This run uses the IHP SG13G2 PDK with a modified .lib file. The gates' delay, capacitance and power values were changed, so the results differ from those of the original IHP SG13G2. The other PDK files (.lef, .gds, wire RC) are unchanged.

**config.mk**
```make
export PLATFORM = ihp-sg13g2
export DESIGN_NAME = result_uart_tx
export DESIGN_NICKNAME = d
export VERILOG_FILES = /design/src/rtl/result_tx_pkg.sv /design/src/rtl/uart_tx_byte.sv /design/src/rtl/result_uart_tx.sv
export SDC_FILE = /design/constraint.sdc
export NUM_CORES = 1
export LEC_CHECK = 0
export ABC_CLOCK_PERIOD_IN_PS = 1840
export BUFFER_PORTS_ARGS = -buffer_cell sg13g2_buf_2
export CAP_MARGIN = 20
export CELL_PAD_IN_SITES_DETAIL_PLACEMENT = 0
export CELL_PAD_IN_SITES_GLOBAL_PLACEMENT = 1
export CORE_MARGIN = 20
export CORE_UTILIZATION = 30
export CTS_CLUSTER_SIZE = 6
export DETAILED_ROUTE_END_ITERATION = 7
export LIB_FILES = /design/modified/sg13g2_stdcell_typ_1p20V_25C.lib
export PLACE_DENSITY_LB_ADDON = 0.1
export SETUP_SLACK_MARGIN = 0.15
export SYNTH_ARGS = -nofsm -noshare
export SYNTH_HDL_FRONTEND = slang
export SYNTH_HIERARCHICAL = 1
export SYNTH_SLANG_ARGS = --single-unit
```
**constraint.sdc**
```tcl
create_clock -name clock -period 1.84 [get_ports clock]
set_input_delay 0.368 -clock clock [delete_from_list [all_inputs] [get_ports clock]]
set_output_delay 0.368 -clock clock [all_outputs]
set_load 0.02 [all_outputs]
```
**src/rtl/result_tx_pkg.sv**
```systemverilog
// Shared types and constants for the result UART transmitter.
// RESULT_TX_CHECKSUM_EN appends a modulo-256 checksum byte to every frame.
package result_tx_pkg;

   typedef enum logic {
      IDLE,
      SEND
   } frm_state_t;

   typedef enum logic [1:0] {
      S_IDLE,
      S_START,
      S_DATA,
      S_STOP
   } ser_state_t;

   localparam logic [7:0] DEFAULT_HEADER = 8'hA5;
   localparam int         NBYTES_BASE    = 7;

`ifdef RESULT_TX_CHECKSUM_EN
   localparam int NBYTES = NBYTES_BASE + 1;
`else
   localparam int NBYTES = NBYTES_BASE;
`endif

endpackage

```
**src/rtl/uart_tx_byte.sv**
```systemverilog
// 8N1 byte serialiser with a valid/ready input; one byte per transfer.
// Frame length does not depend on RESULT_TX_CHECKSUM_EN; that macro only affects the framer.
module uart_tx_byte
   import result_tx_pkg::*;
#(
   parameter int CLKS_PER_BIT = 868
) (
   input  logic       clock,
   input  logic       reset,
   input  logic [7:0] data,
   input  logic       valid,
   output logic       ready,
   output logic       tx,
   output logic       byte_done
);

   localparam int             BW        = $clog2(CLKS_PER_BIT);
   localparam logic [BW-1:0]  BAUD_LAST = BW'(CLKS_PER_BIT - 1);

   ser_state_t       state_q;
   logic [BW-1:0]    baud_q;
   logic [BW-1:0]    baud_d;
   logic [2:0]       bit_q;
   logic [7:0]       shift_q;
   logic             tx_q;
   logic             bit_end;

   // Handshake: a byte transfers on any edge where valid && ready; ready is high
   // only in S_IDLE, and the start bit is driven from that same edge.
   assign ready     = (state_q == S_IDLE);
   assign bit_end   = (baud_q == BAUD_LAST);
   assign baud_d    = (state_q == S_IDLE || bit_end) ? '0 : baud_q + 1'b1;
   // Combinational so the framer can finish on the very edge the stop bit ends.
   assign byte_done = (state_q == S_STOP) && bit_end;
   assign tx        = tx_q;

   always_ff @(posedge clock) begin
      if (!reset) begin
         state_q <= S_IDLE;
         baud_q  <= '0;
         bit_q   <= '0;
         shift_q <= '0;
         tx_q    <= 1'b1;
      end else begin
         baud_q <= baud_d;
         case (state_q)
            S_IDLE: begin
               if (valid) begin
                  shift_q <= data;
                  tx_q    <= 1'b0;
                  state_q <= S_START;
               end
            end
            S_START: begin
               if (bit_end) begin
                  tx_q    <= shift_q[0];
                  bit_q   <= '0;
                  state_q <= S_DATA;
               end
            end
            S_DATA: begin
               if (bit_end) begin
                  if (bit_q == 3'd7) begin
                     tx_q    <= 1'b1;
                     state_q <= S_STOP;
                  end else begin
                     shift_q <= {1'b0, shift_q[7:1]};
                     tx_q    <= shift_q[1];
                     bit_q   <= bit_q + 1'b1;
                  end
               end
            end
            S_STOP: begin
               if (bit_end) begin
                  state_q <= S_IDLE;
               end
            end
            default: state_q <= S_IDLE;
         endcase
      end
   end

endmodule

```
**src/rtl/result_uart_tx.sv**
```systemverilog
// Latches one lowest/highest/hitvector result per flashin strobe and sends it as a UART packet.
// RESULT_TX_CHECKSUM_EN adds a trailing checksum byte (sum of the six payload bytes).
module result_uart_tx
   import result_tx_pkg::*;
#(
   parameter int         CLKS_PER_BIT = 868,
   parameter logic [7:0] HEADER       = DEFAULT_HEADER
) (
   input  logic        clock,
   input  logic        reset,
   input  logic        flashin,
   input  logic [15:0] lowest,
   input  logic [15:0] highest,
   input  logic [15:0] hitvector,
   output logic        tx,
   output logic        busy,
   output logic        done,
   output logic        overrun
);

   localparam logic [3:0] NB_IDX = 4'(NBYTES);

   frm_state_t  state_q;
   logic [3:0]  idx_q;
   logic [15:0] low_q;
   logic [15:0] high_q;
   logic [15:0] hit_q;
   logic        busy_q;
   logic        done_q;
   logic        overrun_q;

   logic        valid;
   logic        ready;
   logic        byte_done;
   logic [7:0]  byte_d;

   assign valid = (state_q == SEND) && (idx_q < NB_IDX);

`ifdef RESULT_TX_CHECKSUM_EN
   logic [7:0] cks;
   assign cks = low_q[7:0] + low_q[15:8] + high_q[7:0] + high_q[15:8]
              + hit_q[7:0] + hit_q[15:8];
`endif

   always_comb begin
      byte_d = HEADER;
      case (idx_q)
         4'd1:    byte_d = low_q[7:0];
         4'd2:    byte_d = low_q[15:8];
         4'd3:    byte_d = high_q[7:0];
         4'd4:    byte_d = high_q[15:8];
         4'd5:    byte_d = hit_q[7:0];
         4'd6:    byte_d = hit_q[15:8];
`ifdef RESULT_TX_CHECKSUM_EN
         4'd7:    byte_d = cks;
`endif
         default: byte_d = HEADER;
      endcase
   end

   always_ff @(posedge clock) begin
      if (!reset) begin
         state_q   <= IDLE;
         idx_q     <= '0;
         low_q     <= '0;
         high_q    <= '0;
         hit_q     <= '0;
         busy_q    <= 1'b0;
         done_q    <= 1'b0;
         overrun_q <= 1'b0;
      end else begin
         done_q    <= 1'b0;
         overrun_q <= 1'b0;
         case (state_q)
            IDLE: begin
               if (flashin) begin
                  low_q   <= lowest;
                  high_q  <= highest;
                  hit_q   <= hitvector;
                  idx_q   <= '0;
                  busy_q  <= 1'b1;
                  state_q <= SEND;
               end
            end
            SEND: begin
               // A strobe during a frame is reported and dropped; the frame continues.
               if (flashin) overrun_q <= 1'b1;
               if (valid && ready) idx_q <= idx_q + 1'b1;
               if (byte_done && !valid) begin
                  done_q  <= 1'b1;
                  busy_q  <= 1'b0;
                  state_q <= IDLE;
               end
            end
            default: state_q <= IDLE;
         endcase
      end
   end

   uart_tx_byte #(
      .CLKS_PER_BIT(CLKS_PER_BIT)
   ) u_ser (
      .clock     (clock),
      .reset     (reset),
      .data      (byte_d),
      .valid     (valid),
      .ready     (ready),
      .tx        (tx),
      .byte_done (byte_done)
   );

   assign busy    = busy_q;
   assign done    = done_q;
   assign overrun = overrun_q;

endmodule

```
**ihp-sg13g2_excerpts/config.mk**
```make
# Excerpt of ihp-sg13g2/config.mk
# The design's config.mk overrides what is set with ?=.
export DONT_USE_CELLS += \
sg13g2_lgcp_1 \
sg13g2_sighold \
sg13g2_slgcp_1 \
sg13g2_dfrbp_2
export MIN_ROUTING_LAYER    ?= Metal2
export MAX_ROUTING_LAYER    ?= Metal5
```
**ihp-sg13g2_excerpts/tech.lef**
```lef
# Excerpt of ihp-sg13g2/lef/sg13g2_tech.lef
LAYER Metal1
  TYPE ROUTING ;
  DIRECTION HORIZONTAL ;
  PITCH 0.42 ;
  WIDTH 0.16 ;
END Metal1
LAYER Metal2
  TYPE ROUTING ;
  DIRECTION VERTICAL ;
  PITCH 0.48 ;
  WIDTH 0.20 ;
END Metal2
LAYER Metal3
  TYPE ROUTING ;
  DIRECTION HORIZONTAL ;
  PITCH 0.42 ;
  WIDTH 0.20 ;
END Metal3
LAYER Metal4
  TYPE ROUTING ;
  DIRECTION VERTICAL ;
  PITCH 0.48 ;
  WIDTH 0.20 ;
END Metal4
LAYER Metal5
  TYPE ROUTING ;
  DIRECTION HORIZONTAL ;
  PITCH 0.42 ;
  WIDTH 0.20 ;
END Metal5
# Excerpt of ihp-sg13g2/lef/sg13g2_stdcell.lef
SITE CoreSite
  CLASS CORE ;
  SIZE 0.48 BY 3.78 ;
END CoreSite
```
**ihp-sg13g2_excerpts/setRC.tcl**
```tcl
# Excerpt of ihp-sg13g2/setRC.tcl
# Resistance in kohm and capacitance in pF, per um of wire. Final timing uses extracted values instead.
set_layer_rc -layer Metal2 -resistance 2.53519E-03 -capacitance 1.69121E-04
set_layer_rc -layer Metal3 -resistance 1.54329E-03 -capacitance 1.82832E-04
set_layer_rc -layer Metal4 -resistance 6.31424E-04 -capacitance 1.66454E-04
set_layer_rc -layer Metal5 -resistance 6.84051E-04 -capacitance 8.57431E-05
set_wire_rc -signal -resistance 2.07259E-03 -capacitance 1.73072E-04
set_wire_rc -clock -resistance 2.48603E-03 -capacitance 1.44812E-04
```
**ihp-sg13g2_excerpts/modified/cells.lib**
```liberty
/* modified .lib (not the original values) */
/* Excerpt of the modified library that the flow read. Cells: for some kinds of gate, the type with
   the most instances after synthesis of the first run. Some cells of the worst setup path after
   layout of the first run are included. Some of that path's arcs have their delay table, with only
   the index points near the path's slews and loads. The other tables are samples, cut to their
   first index points. Other cells, attributes and tables are omitted. */
/* /design/modified/sg13g2_stdcell_typ_1p20V_25C.lib (modified) */
library (sg13g2_stdcell_typ_1p20V_25C) {
  delay_model : table_lookup;
  capacitive_load_unit (1,pf);
  leakage_power_unit : "1pW";
  time_unit : "1ns";
  voltage_unit : "1V";
  input_threshold_pct_fall : 50;
  input_threshold_pct_rise : 50;
  nom_voltage : 1.2;
  output_threshold_pct_fall : 50;
  output_threshold_pct_rise : 50;
  slew_lower_threshold_pct_fall : 20;
  slew_lower_threshold_pct_rise : 20;
  slew_upper_threshold_pct_fall : 80;
  slew_upper_threshold_pct_rise : 80;
  power_lut_template (POWER_7x7ds1) {
    variable_1 : input_transition_time;
    variable_2 : total_output_net_capacitance;
  }
  lu_table_template (TIMING_DELAY_7x7ds1) {
    variable_1 : input_net_transition;
    variable_2 : total_output_net_capacitance;
  }
  power_lut_template (passive_POWER_7x1ds1) {
    variable_1 : input_transition_time;
  }
  cell (sg13g2_a21oi_1) {
    area : 9.072;
    cell_leakage_power : 82.4234;
    pin (Y) {
      direction : "output";
      function : "!((A1*A2)+B1)";
      max_capacitance : 0.3;
      timing () {
        related_pin : "A1";
        timing_sense : negative_unate;
        timing_type : combinational;
        cell_fall (TIMING_DELAY_7x7ds1) {
          index_1 ("0.0186, 0.0966");
          index_2 ("0.001, 0.0234");
          values ( \
            "0.0240872, 0.081909", \
            "0.0418659, 0.107535" \
          );
        }
      }
    }
    pin (A1) {
      direction : "input";
      capacitance : 0.00316462;
      rise_capacitance : 0.00313522;
      fall_capacitance : 0.00319402;
    }
    pin (A2) {
      direction : "input";
      capacitance : 0.00320196;
      rise_capacitance : 0.00325061;
      fall_capacitance : 0.00315332;
    }
    pin (B1) {
      direction : "input";
      capacitance : 0.0030222;
      rise_capacitance : 0.00309624;
      fall_capacitance : 0.00294818;
    }
  }
  cell (sg13g2_and2_1) {
    area : 9.072;
    cell_leakage_power : 108.712;
    pin (X) {
      direction : "output";
      function : "(A*B)";
      max_capacitance : 0.3;
      timing () {
        related_pin : "B";
        timing_sense : positive_unate;
        timing_type : combinational;
        cell_rise (TIMING_DELAY_7x7ds1) {
          index_1 ("0.0186, 0.0966, 0.174");
          index_2 ("0.0234, 0.039, 0.0648");
          values ( \
            "0.110369, 0.144805, 0.201381", \
            "0.135417, 0.169897, 0.226497", \
            "0.153015, 0.18754, 0.244244" \
          );
        }
      }
      internal_power () {
        related_pin : "B";
        rise_power (POWER_7x7ds1) {
          index_1 ("0.0186, 0.0966");
          index_2 ("0.001, 0.0234, 0.039");
          values ( \
            "0.00707219, 0.00743644, 0.00743857", \
            "0.00684907, 0.00717514, 0.00726232" \
          );
        }
      }
    }
    pin (A) {
      direction : "input";
      capacitance : 0.00274596;
      rise_capacitance : 0.00274792;
      fall_capacitance : 0.002744;
    }
    pin (B) {
      direction : "input";
      capacitance : 0.00273901;
      rise_capacitance : 0.00279666;
      fall_capacitance : 0.00268136;
    }
  }
  cell (sg13g2_buf_1) {
    area : 7.2576;
    cell_leakage_power : 107.007;
    pin (X) {
      direction : "output";
      function : "A";
      max_capacitance : 0.3;
      timing () {
        related_pin : "A";
        timing_sense : positive_unate;
        timing_type : combinational;
        cell_rise (TIMING_DELAY_7x7ds1) {
          index_1 ("0.0186, 0.0966");
          index_2 ("0.0234, 0.039, 0.0648");
          values ( \
            "0.0991709, 0.136646, 0.198504", \
            "0.128336, 0.165872, 0.227633" \
          );
        }
      }
    }
    pin (A) {
      direction : "input";
      capacitance : 0.002535;
      rise_capacitance : 0.00256786;
      fall_capacitance : 0.00250214;
    }
  }
  cell (sg13g2_dfrbpq_1) {
    area : 48.9888;
    cell_leakage_power : 316.52;
    pin (Q) {
      direction : "output";
      function : "IQ";
      max_capacitance : 0.3;
      timing () {
        related_pin : "CLK";
        timing_sense : non_unate;
        timing_type : rising_edge;
        cell_fall (TIMING_DELAY_7x7ds1) {
          index_1 ("0.0186, 0.0966");
          index_2 ("0.0234, 0.039");
          values ( \
            "0.173568, 0.202297", \
            "0.204888, 0.23373" \
          );
        }
      }
    }
    pin (CLK) {
      direction : "input";
      capacitance : 0.00232653;
      rise_capacitance : 0.00249425;
      fall_capacitance : 0.00213085;
      internal_power () {
        rise_power (passive_POWER_7x1ds1) {
          index_1 ("0.0186, 0.0966, 0.174");
          values ( \
            "0.0153551, 0.0148181, 0.0148548" \
          );
        }
      }
    }
    pin (D) {
      direction : "input";
      capacitance : 0.00119248;
      rise_capacitance : 0.00118401;
      fall_capacitance : 0.00120096;
    }
    pin (RESET_B) {
      direction : "input";
      capacitance : 0.00427279;
      rise_capacitance : 0.00428114;
      fall_capacitance : 0.00426584;
    }
    ff (IQ,IQN) {
      clear : "RESET_B'";
      clocked_on : "CLK";
      next_state : "D";
    }
  }
  cell (sg13g2_inv_1) {
    area : 5.4432;
    cell_leakage_power : 30.2415;
    pin (Y) {
      direction : "output";
      function : "!(A)";
      max_capacitance : 0.3;
      timing () {
        related_pin : "A";
        timing_sense : negative_unate;
        timing_type : combinational;
        cell_rise (TIMING_DELAY_7x7ds1) {
          index_1 ("0.0186, 0.0966");
          index_2 ("0.001, 0.0234");
          values ( \
            "0.0162461, 0.0670686", \
            "0.0314684, 0.100629" \
          );
        }
      }
    }
    pin (A) {
      direction : "input";
      capacitance : 0.00272408;
      rise_capacitance : 0.00277324;
      fall_capacitance : 0.00267492;
    }
  }
  cell (sg13g2_mux2_1) {
    area : 18.144;
    cell_leakage_power : 133.023;
    pin (X) {
      direction : "output";
      function : "(!S*A0)+(S*A1)";
      max_capacitance : 0.3;
      timing () {
        related_pin : "A0";
        timing_sense : positive_unate;
        timing_type : combinational;
        cell_rise (TIMING_DELAY_7x7ds1) {
          index_1 ("0.0186, 0.0966, 0.174");
          index_2 ("0.001, 0.0234, 0.039");
          values ( \
            "0.0451022, 0.0854183, 0.11076", \
            "0.0653764, 0.105882, 0.131279", \
            "0.0791729, 0.120189, 0.145667" \
          );
        }
      }
      internal_power () {
        related_pin : "S";
        rise_power (POWER_7x7ds1) {
          index_1 ("0.0186, 0.0966");
          index_2 ("0.001, 0.0234, 0.039");
          values ( \
            "0.0103475, 0.0107814, 0.0108128", \
            "0.0102434, 0.0106553, 0.0107218" \
          );
        }
      }
    }
    pin (A0) {
      direction : "input";
      capacitance : 0.00266933;
      rise_capacitance : 0.00271009;
      fall_capacitance : 0.00262856;
    }
    pin (A1) {
      direction : "input";
      capacitance : 0.00276923;
      rise_capacitance : 0.00280982;
      fall_capacitance : 0.00272863;
    }
    pin (S) {
      direction : "input";
      capacitance : 0.0048483;
      rise_capacitance : 0.00489273;
      fall_capacitance : 0.00480387;
    }
  }
  cell (sg13g2_nand3_1) {
    area : 9.072;
    cell_leakage_power : 51.439;
    pin (Y) {
      direction : "output";
      function : "!(A*B*C)";
      max_capacitance : 0.3;
      timing () {
        related_pin : "A";
        timing_sense : negative_unate;
        timing_type : combinational;
        cell_fall (TIMING_DELAY_7x7ds1) {
          index_1 ("0.0186, 0.0966");
          index_2 ("0.001, 0.0234");
          values ( \
            "0.0338258, 0.138787", \
            "0.0534539, 0.167152" \
          );
        }
      }
    }
    pin (A) {
      direction : "input";
      capacitance : 0.00299496;
      rise_capacitance : 0.00303237;
      fall_capacitance : 0.00295755;
    }
    pin (B) {
      direction : "input";
      capacitance : 0.00312987;
      rise_capacitance : 0.00323951;
      fall_capacitance : 0.00302023;
    }
    pin (C) {
      direction : "input";
      capacitance : 0.00309834;
      rise_capacitance : 0.00322426;
      fall_capacitance : 0.00297241;
    }
  }
  cell (sg13g2_nor2_1) {
    area : 7.2576;
    cell_leakage_power : 67.168;
    pin (Y) {
      direction : "output";
      function : "!(A+B)";
      max_capacitance : 0.3;
    }
    pin (A) {
      direction : "input";
      capacitance : 0.00282783;
      rise_capacitance : 0.00280133;
      fall_capacitance : 0.00285434;
    }
    pin (B) {
      direction : "input";
      capacitance : 0.00271473;
      rise_capacitance : 0.00278328;
      fall_capacitance : 0.00264617;
    }
  }
  cell (sg13g2_nor2b_1) {
    area : 9.072;
    pin (Y) {
      direction : "output";
      function : "!(A+!B_N)";
      max_capacitance : 0.3;
      timing () {
        related_pin : "B_N";
        timing_sense : positive_unate;
        timing_type : combinational;
        cell_rise (TIMING_DELAY_7x7ds1) {
          index_1 ("0.0186, 0.0966");
          index_2 ("0.001, 0.0234, 0.039");
          values ( \
            "0.0560747, 0.158495, 0.228535", \
            "0.0822346, 0.184848, 0.255104" \
          );
        }
      }
    }
    pin (A) {
      direction : "input";
      capacitance : 0.00271884;
      rise_capacitance : 0.00278756;
      fall_capacitance : 0.00265011;
    }
    pin (B_N) {
      direction : "input";
      capacitance : 0.00210731;
      rise_capacitance : 0.0021354;
      fall_capacitance : 0.00207924;
    }
  }
  cell (sg13g2_o21ai_1) {
    area : 9.072;
    cell_leakage_power : 101.312;
    pin (Y) {
      direction : "output";
      function : "!((A1+A2)*B1)";
      max_capacitance : 0.3;
      timing () {
        related_pin : "A1";
        timing_sense : negative_unate;
        timing_type : combinational;
        cell_rise (TIMING_DELAY_7x7ds1) {
          index_1 ("0.0186, 0.0966");
          index_2 ("0.001, 0.0234");
          values ( \
            "0.0474575, 0.158775", \
            "0.0676973, 0.181783" \
          );
        }
      }
    }
    pin (A1) {
      direction : "input";
      capacitance : 0.00279839;
      rise_capacitance : 0.00287527;
      fall_capacitance : 0.0027215;
    }
    pin (A2) {
      direction : "input";
      capacitance : 0.0027727;
      rise_capacitance : 0.00292786;
      fall_capacitance : 0.00261754;
    }
    pin (B1) {
      direction : "input";
      capacitance : 0.00266399;
      rise_capacitance : 0.00273868;
      fall_capacitance : 0.0025893;
    }
  }
  cell (sg13g2_or4_1) {
    area : 14.5152;
    cell_leakage_power : 106.734;
    pin (X) {
      direction : "output";
      function : "(A+B+C+D)";
      max_capacitance : 0.3;
      timing () {
        related_pin : "A";
        timing_sense : positive_unate;
        timing_type : combinational;
        cell_rise (TIMING_DELAY_7x7ds1) {
          index_1 ("0.0186, 0.0966");
          index_2 ("0.001, 0.0234, 0.039");
          values ( \
            "0.05404, 0.109753, 0.145101", \
            "0.088504, 0.144094, 0.179454" \
          );
        }
      }
    }
    pin (A) {
      direction : "input";
      capacitance : 0.00261373;
      rise_capacitance : 0.00262703;
      fall_capacitance : 0.00260043;
    }
    pin (B) {
      direction : "input";
      capacitance : 0.00252212;
      rise_capacitance : 0.00255757;
      fall_capacitance : 0.00248668;
    }
    pin (C) {
      direction : "input";
      capacitance : 0.00248903;
      rise_capacitance : 0.00254052;
      fall_capacitance : 0.00243755;
    }
    pin (D) {
      direction : "input";
      capacitance : 0.00240611;
      rise_capacitance : 0.00251144;
      fall_capacitance : 0.00230079;
    }
  }
  cell (sg13g2_tiehi) {
    area : 7.2576;
    cell_leakage_power : 37.1623;
    pin (L_HI) {
      direction : "output";
      function : "1";
    }
  }
  cell (sg13g2_xor2_1) {
    area : 14.5152;
    cell_leakage_power : 177.424;
    pin (X) {
      direction : "output";
      function : "(A^B)";
      max_capacitance : 0.3;
      timing () {
        related_pin : "A";
        timing_sense : non_unate;
        timing_type : combinational;
        cell_rise (TIMING_DELAY_7x7ds1) {
          index_1 ("0.0186, 0.0966, 0.174");
          index_2 ("0.001, 0.0234, 0.039");
          values ( \
            "0.0540281, 0.175414, 0.25855", \
            "0.0803524, 0.205866, 0.289273", \
            "0.096462, 0.2315, 0.315605" \
          );
        }
      }
    }
    pin (A) {
      direction : "input";
      capacitance : 0.00465367;
      rise_capacitance : 0.00470906;
      fall_capacitance : 0.00459827;
    }
    pin (B) {
      direction : "input";
      capacitance : 0.00415984;
      rise_capacitance : 0.00422558;
      fall_capacitance : 0.0040941;
    }
  }
}
```
(results with the modified .lib)
== The excerpt's cells in the synthesized netlist of the first run ==
Instances and area
  dfrbpq_1: count 80, area of all instances 3919.1 µm²
  and2_1: count 61, area of all instances 553.4 µm²
  mux2_1: count 59, area of all instances 1070.5 µm²
  o21ai_1: count 26, area of all instances 235.9 µm²
  a21oi_1: count 25, area of all instances 226.8 µm²
  nand3_1: count 18, area of all instances 163.3 µm²
  buf_1: count 17, area of all instances 123.4 µm²
  nor2_1: count 17, area of all instances 123.4 µm²
  nor2b_1: count 15, area of all instances 136.1 µm²
  inv_1: count 7, area of all instances 38.1 µm²
  xor2_1: count 6, area of all instances 87.1 µm²
  or4_1: count 2, area of all instances 29.0 µm²
  tiehi: count 2, area of all instances 14.5 µm²
  other types (18): count 114, area of all instances 1347.8 µm²
  all cells: count 449, area of all instances 8068.4 µm²

== Slew, load and delay along the final worst setup path of the first run ==
Loads are pin plus wire capacitance. Wire resistance can move a delay away from a plain table lookup.
Start of the path
  path type: register to register
  launch clock arrival: 0.2637 ns
Arcs
  dfrbpq_1: timing arc CLK -> Q, transitions rise -> fall, input wire delay 0.0000 ns, slew at the input 0.0232 ns, fanout 7, output load 0.0342 pF, cell delay 0.1948 ns
  nand3_1: timing arc C -> Y, transitions fall -> rise, input wire delay 0.0005 ns, slew at the input 0.0916 ns, fanout 3, output load 0.0148 pF, cell delay 0.0826 ns
  nor2b_1: timing arc B_N -> Y, transitions rise -> rise, input wire delay 0.0002 ns, slew at the input 0.0670 ns, fanout 2, output load 0.0088 pF, cell delay 0.1082 ns
  and2_1: timing arc B -> X, transitions rise -> rise, input wire delay 0.0001 ns, slew at the input 0.0695 ns, fanout 8, output load 0.0347 pF, cell delay 0.1512 ns
  buf_2: timing arc A -> X, transitions rise -> rise, input wire delay 0.0008 ns, slew at the input 0.1173 ns, fanout 8, output load 0.0383 pF, cell delay 0.1359 ns
  buf_1: timing arc A -> X, transitions rise -> rise, input wire delay 0.0004 ns, slew at the input 0.0759 ns, fanout 8, output load 0.0390 pF, cell delay 0.1578 ns
  nand2b_1: timing arc A_N -> Y, transitions rise -> rise, input wire delay 0.0004 ns, slew at the input 0.1412 ns, fanout 1, output load 0.0036 pF, cell delay 0.0811 ns
  a21oi_1: timing arc A1 -> Y, transitions rise -> fall, input wire delay 0.0000 ns, slew at the input 0.0261 ns, fanout 1, output load 0.0044 pF, cell delay 0.0346 ns
  o21ai_1: timing arc A1 -> Y, transitions fall -> rise, input wire delay 0.0001 ns, slew at the input 0.0292 ns, fanout 1, output load 0.0046 pF, cell delay 0.0684 ns
  nand3_1: timing arc A -> Y, transitions rise -> fall, input wire delay 0.0000 ns, slew at the input 0.0574 ns, fanout 1, output load 0.0042 pF, cell delay 0.0592 ns
At the end point
  arrival time: 1.3400 ns
  data required time: 2.0003 ns
  setup slack: 0.6603 ns

(results with the modified .lib)
==> results of run 1 <==
[registers in the layout (all words and copies together), names as in the netlist]
register and flops:
high_q 16, hit_q 16, low_q 16, u_ser/baud_q 10, u_ser/shift_q 8, idx_q 4, u_ser/bit_q 3, u_ser/state_q 2
busy 1, done 1, overrun 1, state_q 1, u_ser/tx 1
[metal layers]
metal / global-route usage / up-vias / routed length [um]
Metal5: 0 / - / 0
Metal4: 0.001165 / 0 / 198
Metal2: 0.1273 / 1472 / 8422
Metal3: 0.09353 / 33 / 7618
Metal1: - / 1888 / -
[report_power, final]
group / switching, W / internal, W / total (W)
Combinational: 0.000152 / 0.000179 / 0.000331
Sequential: 0.0000343 / 0.00341 / 0.00345
Clock: 0.000566 / 0.00110 / 0.00167
[through the flow]
stage,instances,worst slack (ns),instance area (um^2)
finish,612,0.6603,9845
global route,612,0.5251,9845
CTS,612,0.6441,9845
detailed placement,595,0.5593,9096
global placement,595,0.5907,9096
floorplan,527,0.9637,8635
[kinds of logic after synthesis]
group           count (synthesis)  share of synthesized area
flops                          80                     0.4857
xor+xnor                       10                    0.01799
buf+inv                        37                    0.04812
compound gates                 72                    0.09082
other cells                     2                   0.001799
mux                            59                     0.1327
simple gates                  189                     0.2229
[path summary, 6_finish.rpt]
path / cells after the start / start / slack [ns] / to
max: 9 / idx_q[0]$_SDFFE_PN0P_ / 0.66 / u_ser/shift_q[3]$_SDFFE_PN0P_
min: 2 / busy$_SDFFE_PN0P_ / 0.24 / busy$_SDFFE_PN0P_
max reg2reg: 9 / idx_q[0]$_SDFFE_PN0P_ / 0.66 / u_ser/shift_q[3]$_SDFFE_PN0P_
min reg2reg: 2 / busy$_SDFFE_PN0P_ / 0.24 / busy$_SDFFE_PN0P_
[worst register-to-register path: cells and delay by family (launching register included)]
kind,cells,stage delay (ns)
buf+inv,2,0.30
simple gates,5,0.48
flops,1,0.19
compound gates,2,0.10
[area by class of cell]
type,instances,area share
Multi-Input combinational cell,330,0.3806
Timing Repair Buffer,98,0.08238
Sequential cell,80,0.3981
Tie cell,80,0.05898
Inverter,7,0.003870
Clock buffer,17,0.07612
[synth_stat cells, drive strengths merged, types with 8 or more instances]
| library cell | number |
|---|---|
| dfrbpq | 80 |
| and2 | 61 |
| mux2 | 59 |
| buf | 30 |
| o21ai | 26 |
| a21oi | 25 |
| nand3 | 18 |
| nand2 | 17 |
| nor2 | 17 |
| nor2b | 17 |
| nand2b | 14 |
| nand3b | 13 |
| a221oi | 9 |
| nand4 | 9 |
| nor3 | 8 |
==> summary.txt, run 1 <==
Synthesis
  – Post-synth design cell area: 8069 um^2
  – Area share of the largest cell type after synthesis: 0.4857
  – Seq/Total Area, Yosys: 0.4857
  – Syn. warnings: 4
  – Register bit count reported by yosys: 80
  – Synthesized instance count: 449
  – Post-Syn Area per Cell: approximately 18 um^2
  – Area leader, netlist: dfrbpq_1
  – Top post-synthesis cells by area: dfrbpq_1 (49%), mux2_1 (13%), and2_1 (6.9%)
  – Post-synthesis cell type count: 31
  – Synth Flop Type: dfrbpq_1

Placed design
  – Port buffer count: 54
  – Final GP Congestion: 0.5021
  – DP Wirelength: 12800 um

Power
  – Maximum vdd drop: 4036 uV
  – Leak: 684.3 nW
  – Post-layout power: 0.005448 W
  – P per Cell Area: 553.3 nW/um^2

Final layout
  – Proportion of layout cells with a drive suffix above 1: 0.1225
  – Storage element area: 3919 um^2
  – Most frequent cells in the layout: dfrbpq_1 (80), tiehi (80), and2_1 (61), mux2_1 (59), buf_2 (55)
  – # fillers: between 1500 and 2000
  – Final core utilization: 0.3789
  – Ant diodes: 0
  – Area of the multi-input gates: 3747 um^2
  – Syn-to-layout area delta: 22.01%
  – Nets@finish: about 670

Timing
  – Minimum hold slack: ~0.24 ns
  – Post-layout min period: roughly 1.2 ns
  – Max-fanout violation count: 1
  – Fin crit share: 0.6411
  – Slew headroom: 0.8803
  – Final setup fails: 0
  – Final Max Tran Viols: 0
  – RSZ-0062 raised after global routing: false
  – Max Freq: 0.8477 GHz
  – Setup tns final: 0 ns
  – Worst-margin pin slew: 0.3002 ns
  – Final hold viol count: 0
  – Final Skew: 0.003050 ns

Floorplanning
  – Row cnt: 42
  – IO Count: 55
  – Core area: between 20000 and 30000 um^2
  – Die area: 41620 um^2
  – Chip Height: between 200 and 250 um
  – Die Wd: 204 um
  – Starting Density: 0.3105
  – Tapcells: 0

Clock tree
  – Clk Tree Root Cell: buf_8
  – Clk Latency, worst-skew pair: roughly 0.27 ns
  – CTS buffer count: 17
  – Post-CTS Setup Repair Bufs: 0
  – Post-CTS Hold Fix Bufs: 0
  – H-tree depth: 4
  – CTS tree: built
  – Clk slew on worst S/H paths: 0.02 ns
  – Cts repair resizes: 0
  – Clk sinks: 80
  – Bufs on Longest Clock Path: 2

Critical path
  – Req. time, crit path: ~2 ns
  – WS Path Type: flip-flop to flip-flop
  – Crit path top cell by count: nand3_1
  – Bufs and invs on worst path: 2
  – CP max stage delay: 0.19 ns
  – CP startpoint kind: flip-flop
  – Slowest CP cell: dfrbpq_1
  – Worst path arrival time: 1.34 ns
  – CP max FO: 8
  – Critical Path End Type: flip-flop
  – Cells along the critical path: nand3_1, nor2b_1, and2_1, buf_2, buf_1, nand2b_1, a21oi_1, o21ai_1, nand3_1
  – CP top delay family: simple AND/OR/NAND/NOR gates

Routing
  – Final WL: 16240 um
  – Post-DRT Antenna Nets: 0
  – Vias: 3393
  – DRC: 0
  – Vias per inst: 5.544
  – Wire length per cell: 26.53 um
  – Drt pass-1 iters: 4
  – 1st-iter DRT viols: 80

Global route
  – First-pass GRT wire length: 25240 um
  – GRT overflow: 0
  – Largest net degree at the start of global routing: 17
  – Vias in the first global route: 3734
  – Initial antenna violation count: 0
  – Overall Global Routing Usage: 0.05458

Worst hold path
  – Worst hold path class: flip-flop to flip-flop

Run
  – Max Cap Viol: 0

Outcome
  – Status: finished with violations
  – Failing checks: fanout limit
Power figures use the tool's default switching activity.
==> run 2: changes to the inputs <==
--- a/config.mk
+++ b/config.mk
@@ -5,7 +5,7 @@
 export SDC_FILE = /design/constraint.sdc
 export NUM_CORES = 1
 export LEC_CHECK = 0
-export ABC_CLOCK_PERIOD_IN_PS = 1840
+export ABC_CLOCK_PERIOD_IN_PS = 1200
 export BUFFER_PORTS_ARGS = -buffer_cell sg13g2_buf_2
 export CAP_MARGIN = 20
 export CELL_PAD_IN_SITES_DETAIL_PLACEMENT = 0
==> constraint.sdc (replaced) <==
create_clock -name clock -period 1.2 [get_ports clock]
set_input_delay 0.24 -clock clock [delete_from_list [all_inputs] [get_ports clock]]
set_output_delay 0.24 -clock clock [all_outputs]
set_load 0.02 [all_outputs]
(results with the modified .lib)
==> summary.txt, run 2 (synthesis gave the netlist of run 1 again) <==
Floorplanning
  – IO Count: 55 (unchanged)
  – Core area: 25990 um^2 (unchanged)
  – Die area: 41620 um^2 (unchanged)
  – Row cnt: 42 (unchanged)
  – Die Wd: 204 um (unchanged)
  – Tapcells: 0 (unchanged)
  – Chip Height: 204 um (unchanged)
  – Starting Density: 0.3105 (unchanged)

Routing
  – Final WL: 16450 um (+1.3%)
  – Drt pass-1 iters: 4 (unchanged)
  – DRC: 0 (unchanged)
  – Vias per inst: 5.577 (+0.59%)
  – 1st-iter DRT viols: 90 (+13%)
  – Wire length per cell: 26.27 um (-0.97%)
  – Post-DRT Antenna Nets: 0 (unchanged)
  – Vias: 3491 (+2.9%)

Timing
  – Post-layout min period: 0.9895 ns (-0.1902 ns)
  – Fin crit share: 0.8246 (+0.1834)
  – Worst-margin pin slew: 0.1840 ns (-0.1162 ns)
  – Setup tns final: 0 ns (unchanged)
  – Max-fanout violation count: 1 (unchanged)
  – Final Skew: 0.003399 ns (+0.0003486 ns)
  – Final Max Tran Viols: 0 (unchanged)
  – RSZ-0062 raised after global routing: true
  – Final hold viol count: 0 (unchanged)
  – Max Freq: 1.011 GHz (+19%)
  – Slew headroom: 0.9266 (+0.04634)
  – Final setup fails: 0 (unchanged)

Final layout
  – Storage element area: 3925 um^2 (+0.14%)
  – Nets@finish: 679 (+2.1%)
  – Syn-to-layout area delta: 24.44%
  – Ant diodes: 0 (unchanged)
  – Biggest regs: high_q: 16 flops, hit_q: 16 flops, low_q: 16 flops
  – Most common cell after layout, fill and taps aside: tiehi
  – # fillers: 1657 (-2.4%)
  – Proportion of layout cells with a drive suffix above 1: 0.1550 (+0.03240)
  – Area of the multi-input gates: 3763 um^2 (+0.44%)
  – Final cell area excluding filler cells: 10040 um^2 (+2.0%)
  – Most frequent cells in the layout: tiehi (80), dfrbpq_1 (77), buf_2 (65), and2_1 (61), mux2_1 (59)
  – Final Instance Count excl. Fillers: 626 (+2.3%)

Critical path
  – Worst path arrival time: 1.16 ns (-0.18 ns)
  – WP depth: 9 (unchanged)
  – CP max stage delay: 0.19 ns (about the same)
  – WS Path Type: flip-flop to flip-flop
  – CP startpoint kind: flip-flop
  – Slowest CP cell: dfrbpq_2
  – Worst Reg-to-Reg Cells: 9 (unchanged)
  – CP top delay family: simple AND/OR/NAND/NOR gates
  – CP max FO: 8 (unchanged)
  – Bufs and invs on worst path: 2 (unchanged)
  – Crit path top cell by count: o21ai_1
  – Cells along the critical path: buf_4, nor2b_2, buf_1, a221oi_1, o21ai_1, nand2_1, o21ai_1, nand3b_1, nand3_1
  – Req. time, crit path: 1.37 ns (-0.63 ns)
  – Critical Path End Type: flip-flop

Clock tree
  – Bufs on Longest Clock Path: 2 (unchanged)
  – CTS tree: built
  – Clk sinks: 80 (unchanged)
  – Clk Tree Root Cell: buf_8
  – CTS buffer count: 17 (unchanged)
  – Post-CTS Hold Fix Bufs: 0 (unchanged)
  – Clk Latency, worst-skew pair: 0.27 ns (about the same)
  – Clk slew on worst S/H paths: 0.02 ns (about the same)
  – H-tree depth: 4 (unchanged)

Worst hold path
  – Worst hold path class: input port to flip-flop
  – Worst Hold Depth: 2 (unchanged)

Placed design
  – Placed cell count: 601 (+1.0%)
  – Final GP Congestion: 0.4996 (-0.50%)
  – Port buffer count: 54 (unchanged)
  – DP Wirelength: 13030 um (+1.8%)
  – Post-DP Area: 9174 um^2 (+0.86%)

Power
  – P per Cell Area: 833.9 nW/um^2 (+51%)
  – Leak: 685.0 nW (+0.11%)
  – Maximum vdd drop: 10040 uV (+150%)

Global route
  – Vias in the first global route: 3779 (+1.2%)
  – First-pass GRT wire length: 25090 um (-0.60%)
  – Overall Global Routing Usage: 0.05421 (-0.0003716)
  – Initial antenna violation count: 0 (unchanged)
  – Largest net degree at the start of global routing: 17 (unchanged)
  – GRT overflow: 0 (unchanged)

Outcome
  – Failing checks: fanout limit
  – Status: finished with violations

Run
  – Max Cap Viol: 0 (unchanged)
[run 2: repair_timing]
item / in CTS / in global routing
setup buffers: 0 / 8
setup endpoints to repair: 0 / 12
gates resized for setup: 0 / 16
[run 2: final timing paths]
kind / startpoint / end / slack [ns]
worst max-delay path: idx_q[0]$_SDFFE_PN0P_ / u_ser/shift_q[2]$_SDFFE_PN0P_ / 0.21
worst min-delay path: flashin / overrun$_SDFF_PN0_ / 0.13
worst max register to register: idx_q[0]$_SDFFE_PN0P_ / u_ser/shift_q[2]$_SDFFE_PN0P_ / 0.21
worst min register to register: busy$_SDFFE_PN0P_ / busy$_SDFFE_PN0P_ / 0.23
[run 2: layout make-up]
class,count,area share
clock buffer,17,0.07463
sequential,80,0.3909
tie,80,0.05782
inverter,7,0.003795
multi-input combinational,330,0.3748
timing repair buffer,112,0.09812
[run 2: metrics by stage]
stage / util / power, W / hold slack [ns] / worst slack [ns]
finish: 0.3864 / 0.008373 / 0.1284 / 0.2105
global route: 0.3864 / 0.008622 / 0.1082 / 0.1470
CTS: 0.3819 / 0.008435 / 0.1154 / 0.1534
detailed placement: 0.3530 / 0.005846 / 0.2274 / 0.1643
global placement: 0.3530 / 0.005845 / 0.2296 / 0.1943
floorplan: - / 0.005693 / 0.2178 / 0.3237
[run 2: worst register-to-register path: stages (launching register included)]
cell and delay, ns:
dfrbpq_2 0.19, buf_4 0.12, nor2b_2 0.12, buf_1 0.10, a221oi_1 0.05, o21ai_1 0.10
nand2_1 0.05, o21ai_1 0.07, nand3b_1 0.07, nand3_1 0.04
[run 2: power breakdown]
part	internal, W	switching (W)
clock	0.00169	0.000865
combinational	0.000292	0.000233
sequential	0.00523	0.0000582
total	0.00722	0.00116
[run 2: layer usage]
metal / track usage / up-vias / routed length [um]
Metal5: 0 / - / 0
Metal4: 0 / 0 / 113
Metal3: 0.09599 / 18 / 7966
Metal2: 0.1236 / 1553 / 8369
Metal1: - / 1920 / -
==> run 3: changes to the inputs <==
--- a/config.mk
+++ b/config.mk
@@ -5,7 +5,7 @@
 export SDC_FILE = /design/constraint.sdc
 export NUM_CORES = 1
 export LEC_CHECK = 0
-export ABC_CLOCK_PERIOD_IN_PS = 1200
+export ABC_CLOCK_PERIOD_IN_PS = 860
 export BUFFER_PORTS_ARGS = -buffer_cell sg13g2_buf_2
 export CAP_MARGIN = 20
 export CELL_PAD_IN_SITES_DETAIL_PLACEMENT = 0
==> constraint.sdc (replaced) <==
create_clock -name clock -period 0.86 [get_ports clock]
set_input_delay 0.172 -clock clock [delete_from_list [all_inputs] [get_ports clock]]
set_output_delay 0.172 -clock clock [all_outputs]
set_load 0.02 [all_outputs]
(results with the modified .lib)
==> summary.txt, run 3 (synthesis gave the netlist of run 1 again) <==
Power
  – P per Cell Area: 1103 nW/um^2 (+32%)
  – Clock network power share: 0.315 (+0.010)
  – Combinational Power Share: 0.072 (+0.009)
  – NetSw: 0.001710 W (+48%)
  – Switching share of power: 0.1420 (+0.003991)
  – Leak: 663.7 nW (-3.1%)
  – Register share of total power: 0.613 (-0.019)
  – Maximum vdd drop: 22390 uV (+120%)
  – Internal power: 0.01034 W (+43%)

Critical path
  – FF-to-FF setup slack: -0.04 ns (-0.25 ns)
  – Req. time, crit path: 1.03 ns (-0.34 ns)
  – R2R Path End: u_ser/shift_q[0]$_SDFFE_PN0P_
  – CP top delay family: simple AND/OR/NAND/NOR gates
  – Crit Reg-Reg Startpoint: idx_q[0]$_SDFFE_PN0P_
  – Launch point of the worst path: idx_q[0]$_SDFFE_PN0P_
  – WP depth: 10 (+1)
  – CP startpoint kind: flip-flop
  – CP max FO: 6 (-2)
  – Cells along the critical path: buf_8, buf_1, nand2b_1, o21ai_1, a21oi_1, or3_1, nand3b_1, a21oi_1, o21ai_1, nand3_1
  – Slowest CP cell: dfrbpq_2
  – WS Path Type: flip-flop to flip-flop
  – Worst path arrival time: 1.07 ns (-0.09 ns)
  – Worst Reg-to-Reg Cells: 10 (+1)
  – Bufs and invs on worst path: 2 (unchanged)
  – Critical Path End Type: flip-flop
  – CP Capture Point: u_ser/shift_q[0]$_SDFFE_PN0P_
  – CP max stage delay: 0.16 ns (-0.03 ns)

Final layout
  – Most frequent cells in the layout: tiehi (80), buf_1 (75), buf_2 (70), dfrbpq_1 (68)
  – Storage element area: 3941 um^2 (+0.42%)
  – Proportion of layout cells with a drive suffix above 1: 0.2325 (+0.07750)
  – Ant diodes: 0 (unchanged)
  – Syn-to-layout area delta: 35.39%
  – # fillers: 1645 (-0.72%)
  – Area of the multi-input gates: 3877 um^2 (+3.0%)
  – Nets@finish: 722 (+6.3%)
  – Most common cell after layout, fill and taps aside: tiehi
  – Final cell area excluding filler cells: 10920 um^2 (+8.8%)
  – Biggest regs: high_q: 16 flops, hit_q: 16 flops, low_q: 16 flops

Clock tree
  – Clk Latency, worst-skew pair: 0.27 ns (about the same)
  – Clk sinks: 80 (unchanged)
  – Bufs on Longest Clock Path: 2 (unchanged)
  – CTS tree: built
  – CTS buffer count: 17 (unchanged)
  – H-tree depth: 4 (unchanged)
  – Clk Tree Root Cell: buf_8
  – Clk slew on worst S/H paths: 0.02 ns (about the same)

Routing
  – Wire length on Metal4: 118 um (+4.4%)
  – 1st-iter DRT viols: 128 (+42%)
  – Final WL: 17320 um (+5.3%)
  – Drt pass-1 iters: 4 (unchanged)
  – Vias: 3618 (+3.6%)
  – Post-DRT Antenna Nets: 0 (unchanged)
  – DRC: 0 (unchanged)
  – Metal3 WL post-DR: 8084 um (+1.5%)
  – Vias per inst: 5.289 (-5.2%)
  – WL Metal2: 9119 um (+9.0%)
  – Wire length per cell: 25.32 um (-3.6%)

Placed design
  – DP Wirelength: 13500 um (+3.6%)
  – Final GP Congestion: 0.5061 (+1.3%)
  – Post-Place Setup Slack: -0.1039 ns (-0.2682 ns)
  – Post-DP Area: 9727 um^2 (+6.0%)
  – Port buffer count: 54 (unchanged)

Floorplanning
  – IO Count: 55 (unchanged)
  – Core area: 25990 um^2 (unchanged)
  – Tapcells: 0 (unchanged)
  – Starting Density: 0.3105 (unchanged)
  – Chip Height: 204 um (unchanged)
  – Row cnt: 42 (unchanged)
  – Die area: 41620 um^2 (unchanged)
  – Die Wd: 204 um (unchanged)

Timing
  – RSZ-0062 raised after global routing: true
  – Fin worst setup slack: -0.04160 ns (-0.2521 ns)
  – Fin crit share: 1.048 (+0.2238)
  – Final Max Tran Viols: 0 (unchanged)
  – Max-fanout violation count: 1 (unchanged)
  – Minimum hold slack: 0.06598 ns (-0.06244 ns)
  – Final hold viol count: 0 (unchanged)
  – Slew headroom: 0.9340 (+0.007364)
  – Worst-margin pin slew: 0.1655 ns (-0.01846 ns)
  – Final Skew: 0.004077 ns (+0.0006781 ns)
  – Final setup fails: 8 (+8)
  – Max Freq: 1.109 GHz (+9.7%)
  – Post-layout min period: 0.9016 ns (-0.08787 ns)

Worst hold path
  – Hold path startpoint: flashin
  – Worst hold path class: input port to flip-flop

Global route
  – Vias in the first global route: 3993 (+5.7%)
  – GRT overflow: 0 (unchanged)
  – First-pass GRT wire length: 26920 um (+7.3%)
  – Largest net degree at the start of global routing: 17 (unchanged)
  – Initial antenna violation count: 0 (unchanged)
  – Overall Global Routing Usage: 0.05811 (+0.003902)

Outcome
  – Failing checks: fanout limit, setup timing
  – Status: finished with violations

Run
  – Max Cap Viol: 0 (unchanged)
[run 3: changes by cell type in the layout (fill, tap and decap cells not counted), sizes merged]
cell,delta
buf,+58
[run 3: metal layers]
metal,up-vias,track usage,part of all wire
Metal1,2023,-,-
Metal5,-,0,0
Metal3,37,0.09953,0.47
Metal2,1558,0.1368,0.53
Metal4,0,0,0.0068
[run 3: power groups by stage]
stage	clock network (W)	registers, W	logic (W)
finish	0.00380	0.00739	0.000863
global placement	0	0.00744	0.000801
CTS	0.00390	0.00739	0.000850
detailed placement	0	0.00743	0.000806
global route	0.00406	0.00740	0.000950
floorplan	0	0.00740	0.000565
[run 3: per-stage QoR]
step	setup TNS [ns]	total power, W	instances	utilization
floorplan	0	0.007969	527	-
global placement	-0.3156	0.008237	638	0.3743
detailed placement	-0.4215	0.008240	638	0.3743
CTS	-0.2159	0.01214	681	0.4170
global route	-1.019	0.01241	684	0.4204
finish	-0.2276	0.01205	684	0.4204
[run 3: worst min-delay path by stage]
stage / slack (ns) / cells after the start / end
finish: 0.07 / 2 / overrun$_SDFF_PN0_
global route: 0.05 / 2 / overrun$_SDFF_PN0_
CTS: 0.05 / 2 / overrun$_SDFF_PN0_
floorplan: 0.21 / 1 / u_ser/baud_q[0]$_SDFF_PP0_
global placement: 0.23 / 2 / busy$_SDFFE_PN0P_
detailed placement: 0.23 / 2 / busy$_SDFFE_PN0P_
[run 3: timing repair]
action | CTS | global route
hold buffers | 0 | 0
setup endpoints to repair | 50 | 75
resized for setup | 31 | 11
setup buffers | 11 | 3
pin swaps | 38 | 12
[run 3: cell type report]
class,count,area share
repair buffers,155,0.1490
inverters,7,0.003654
tie cells,80,0.05315
multi-input cells,330,0.3549
flip-flops and latches,80,0.3607
clock buffers,32,0.07856
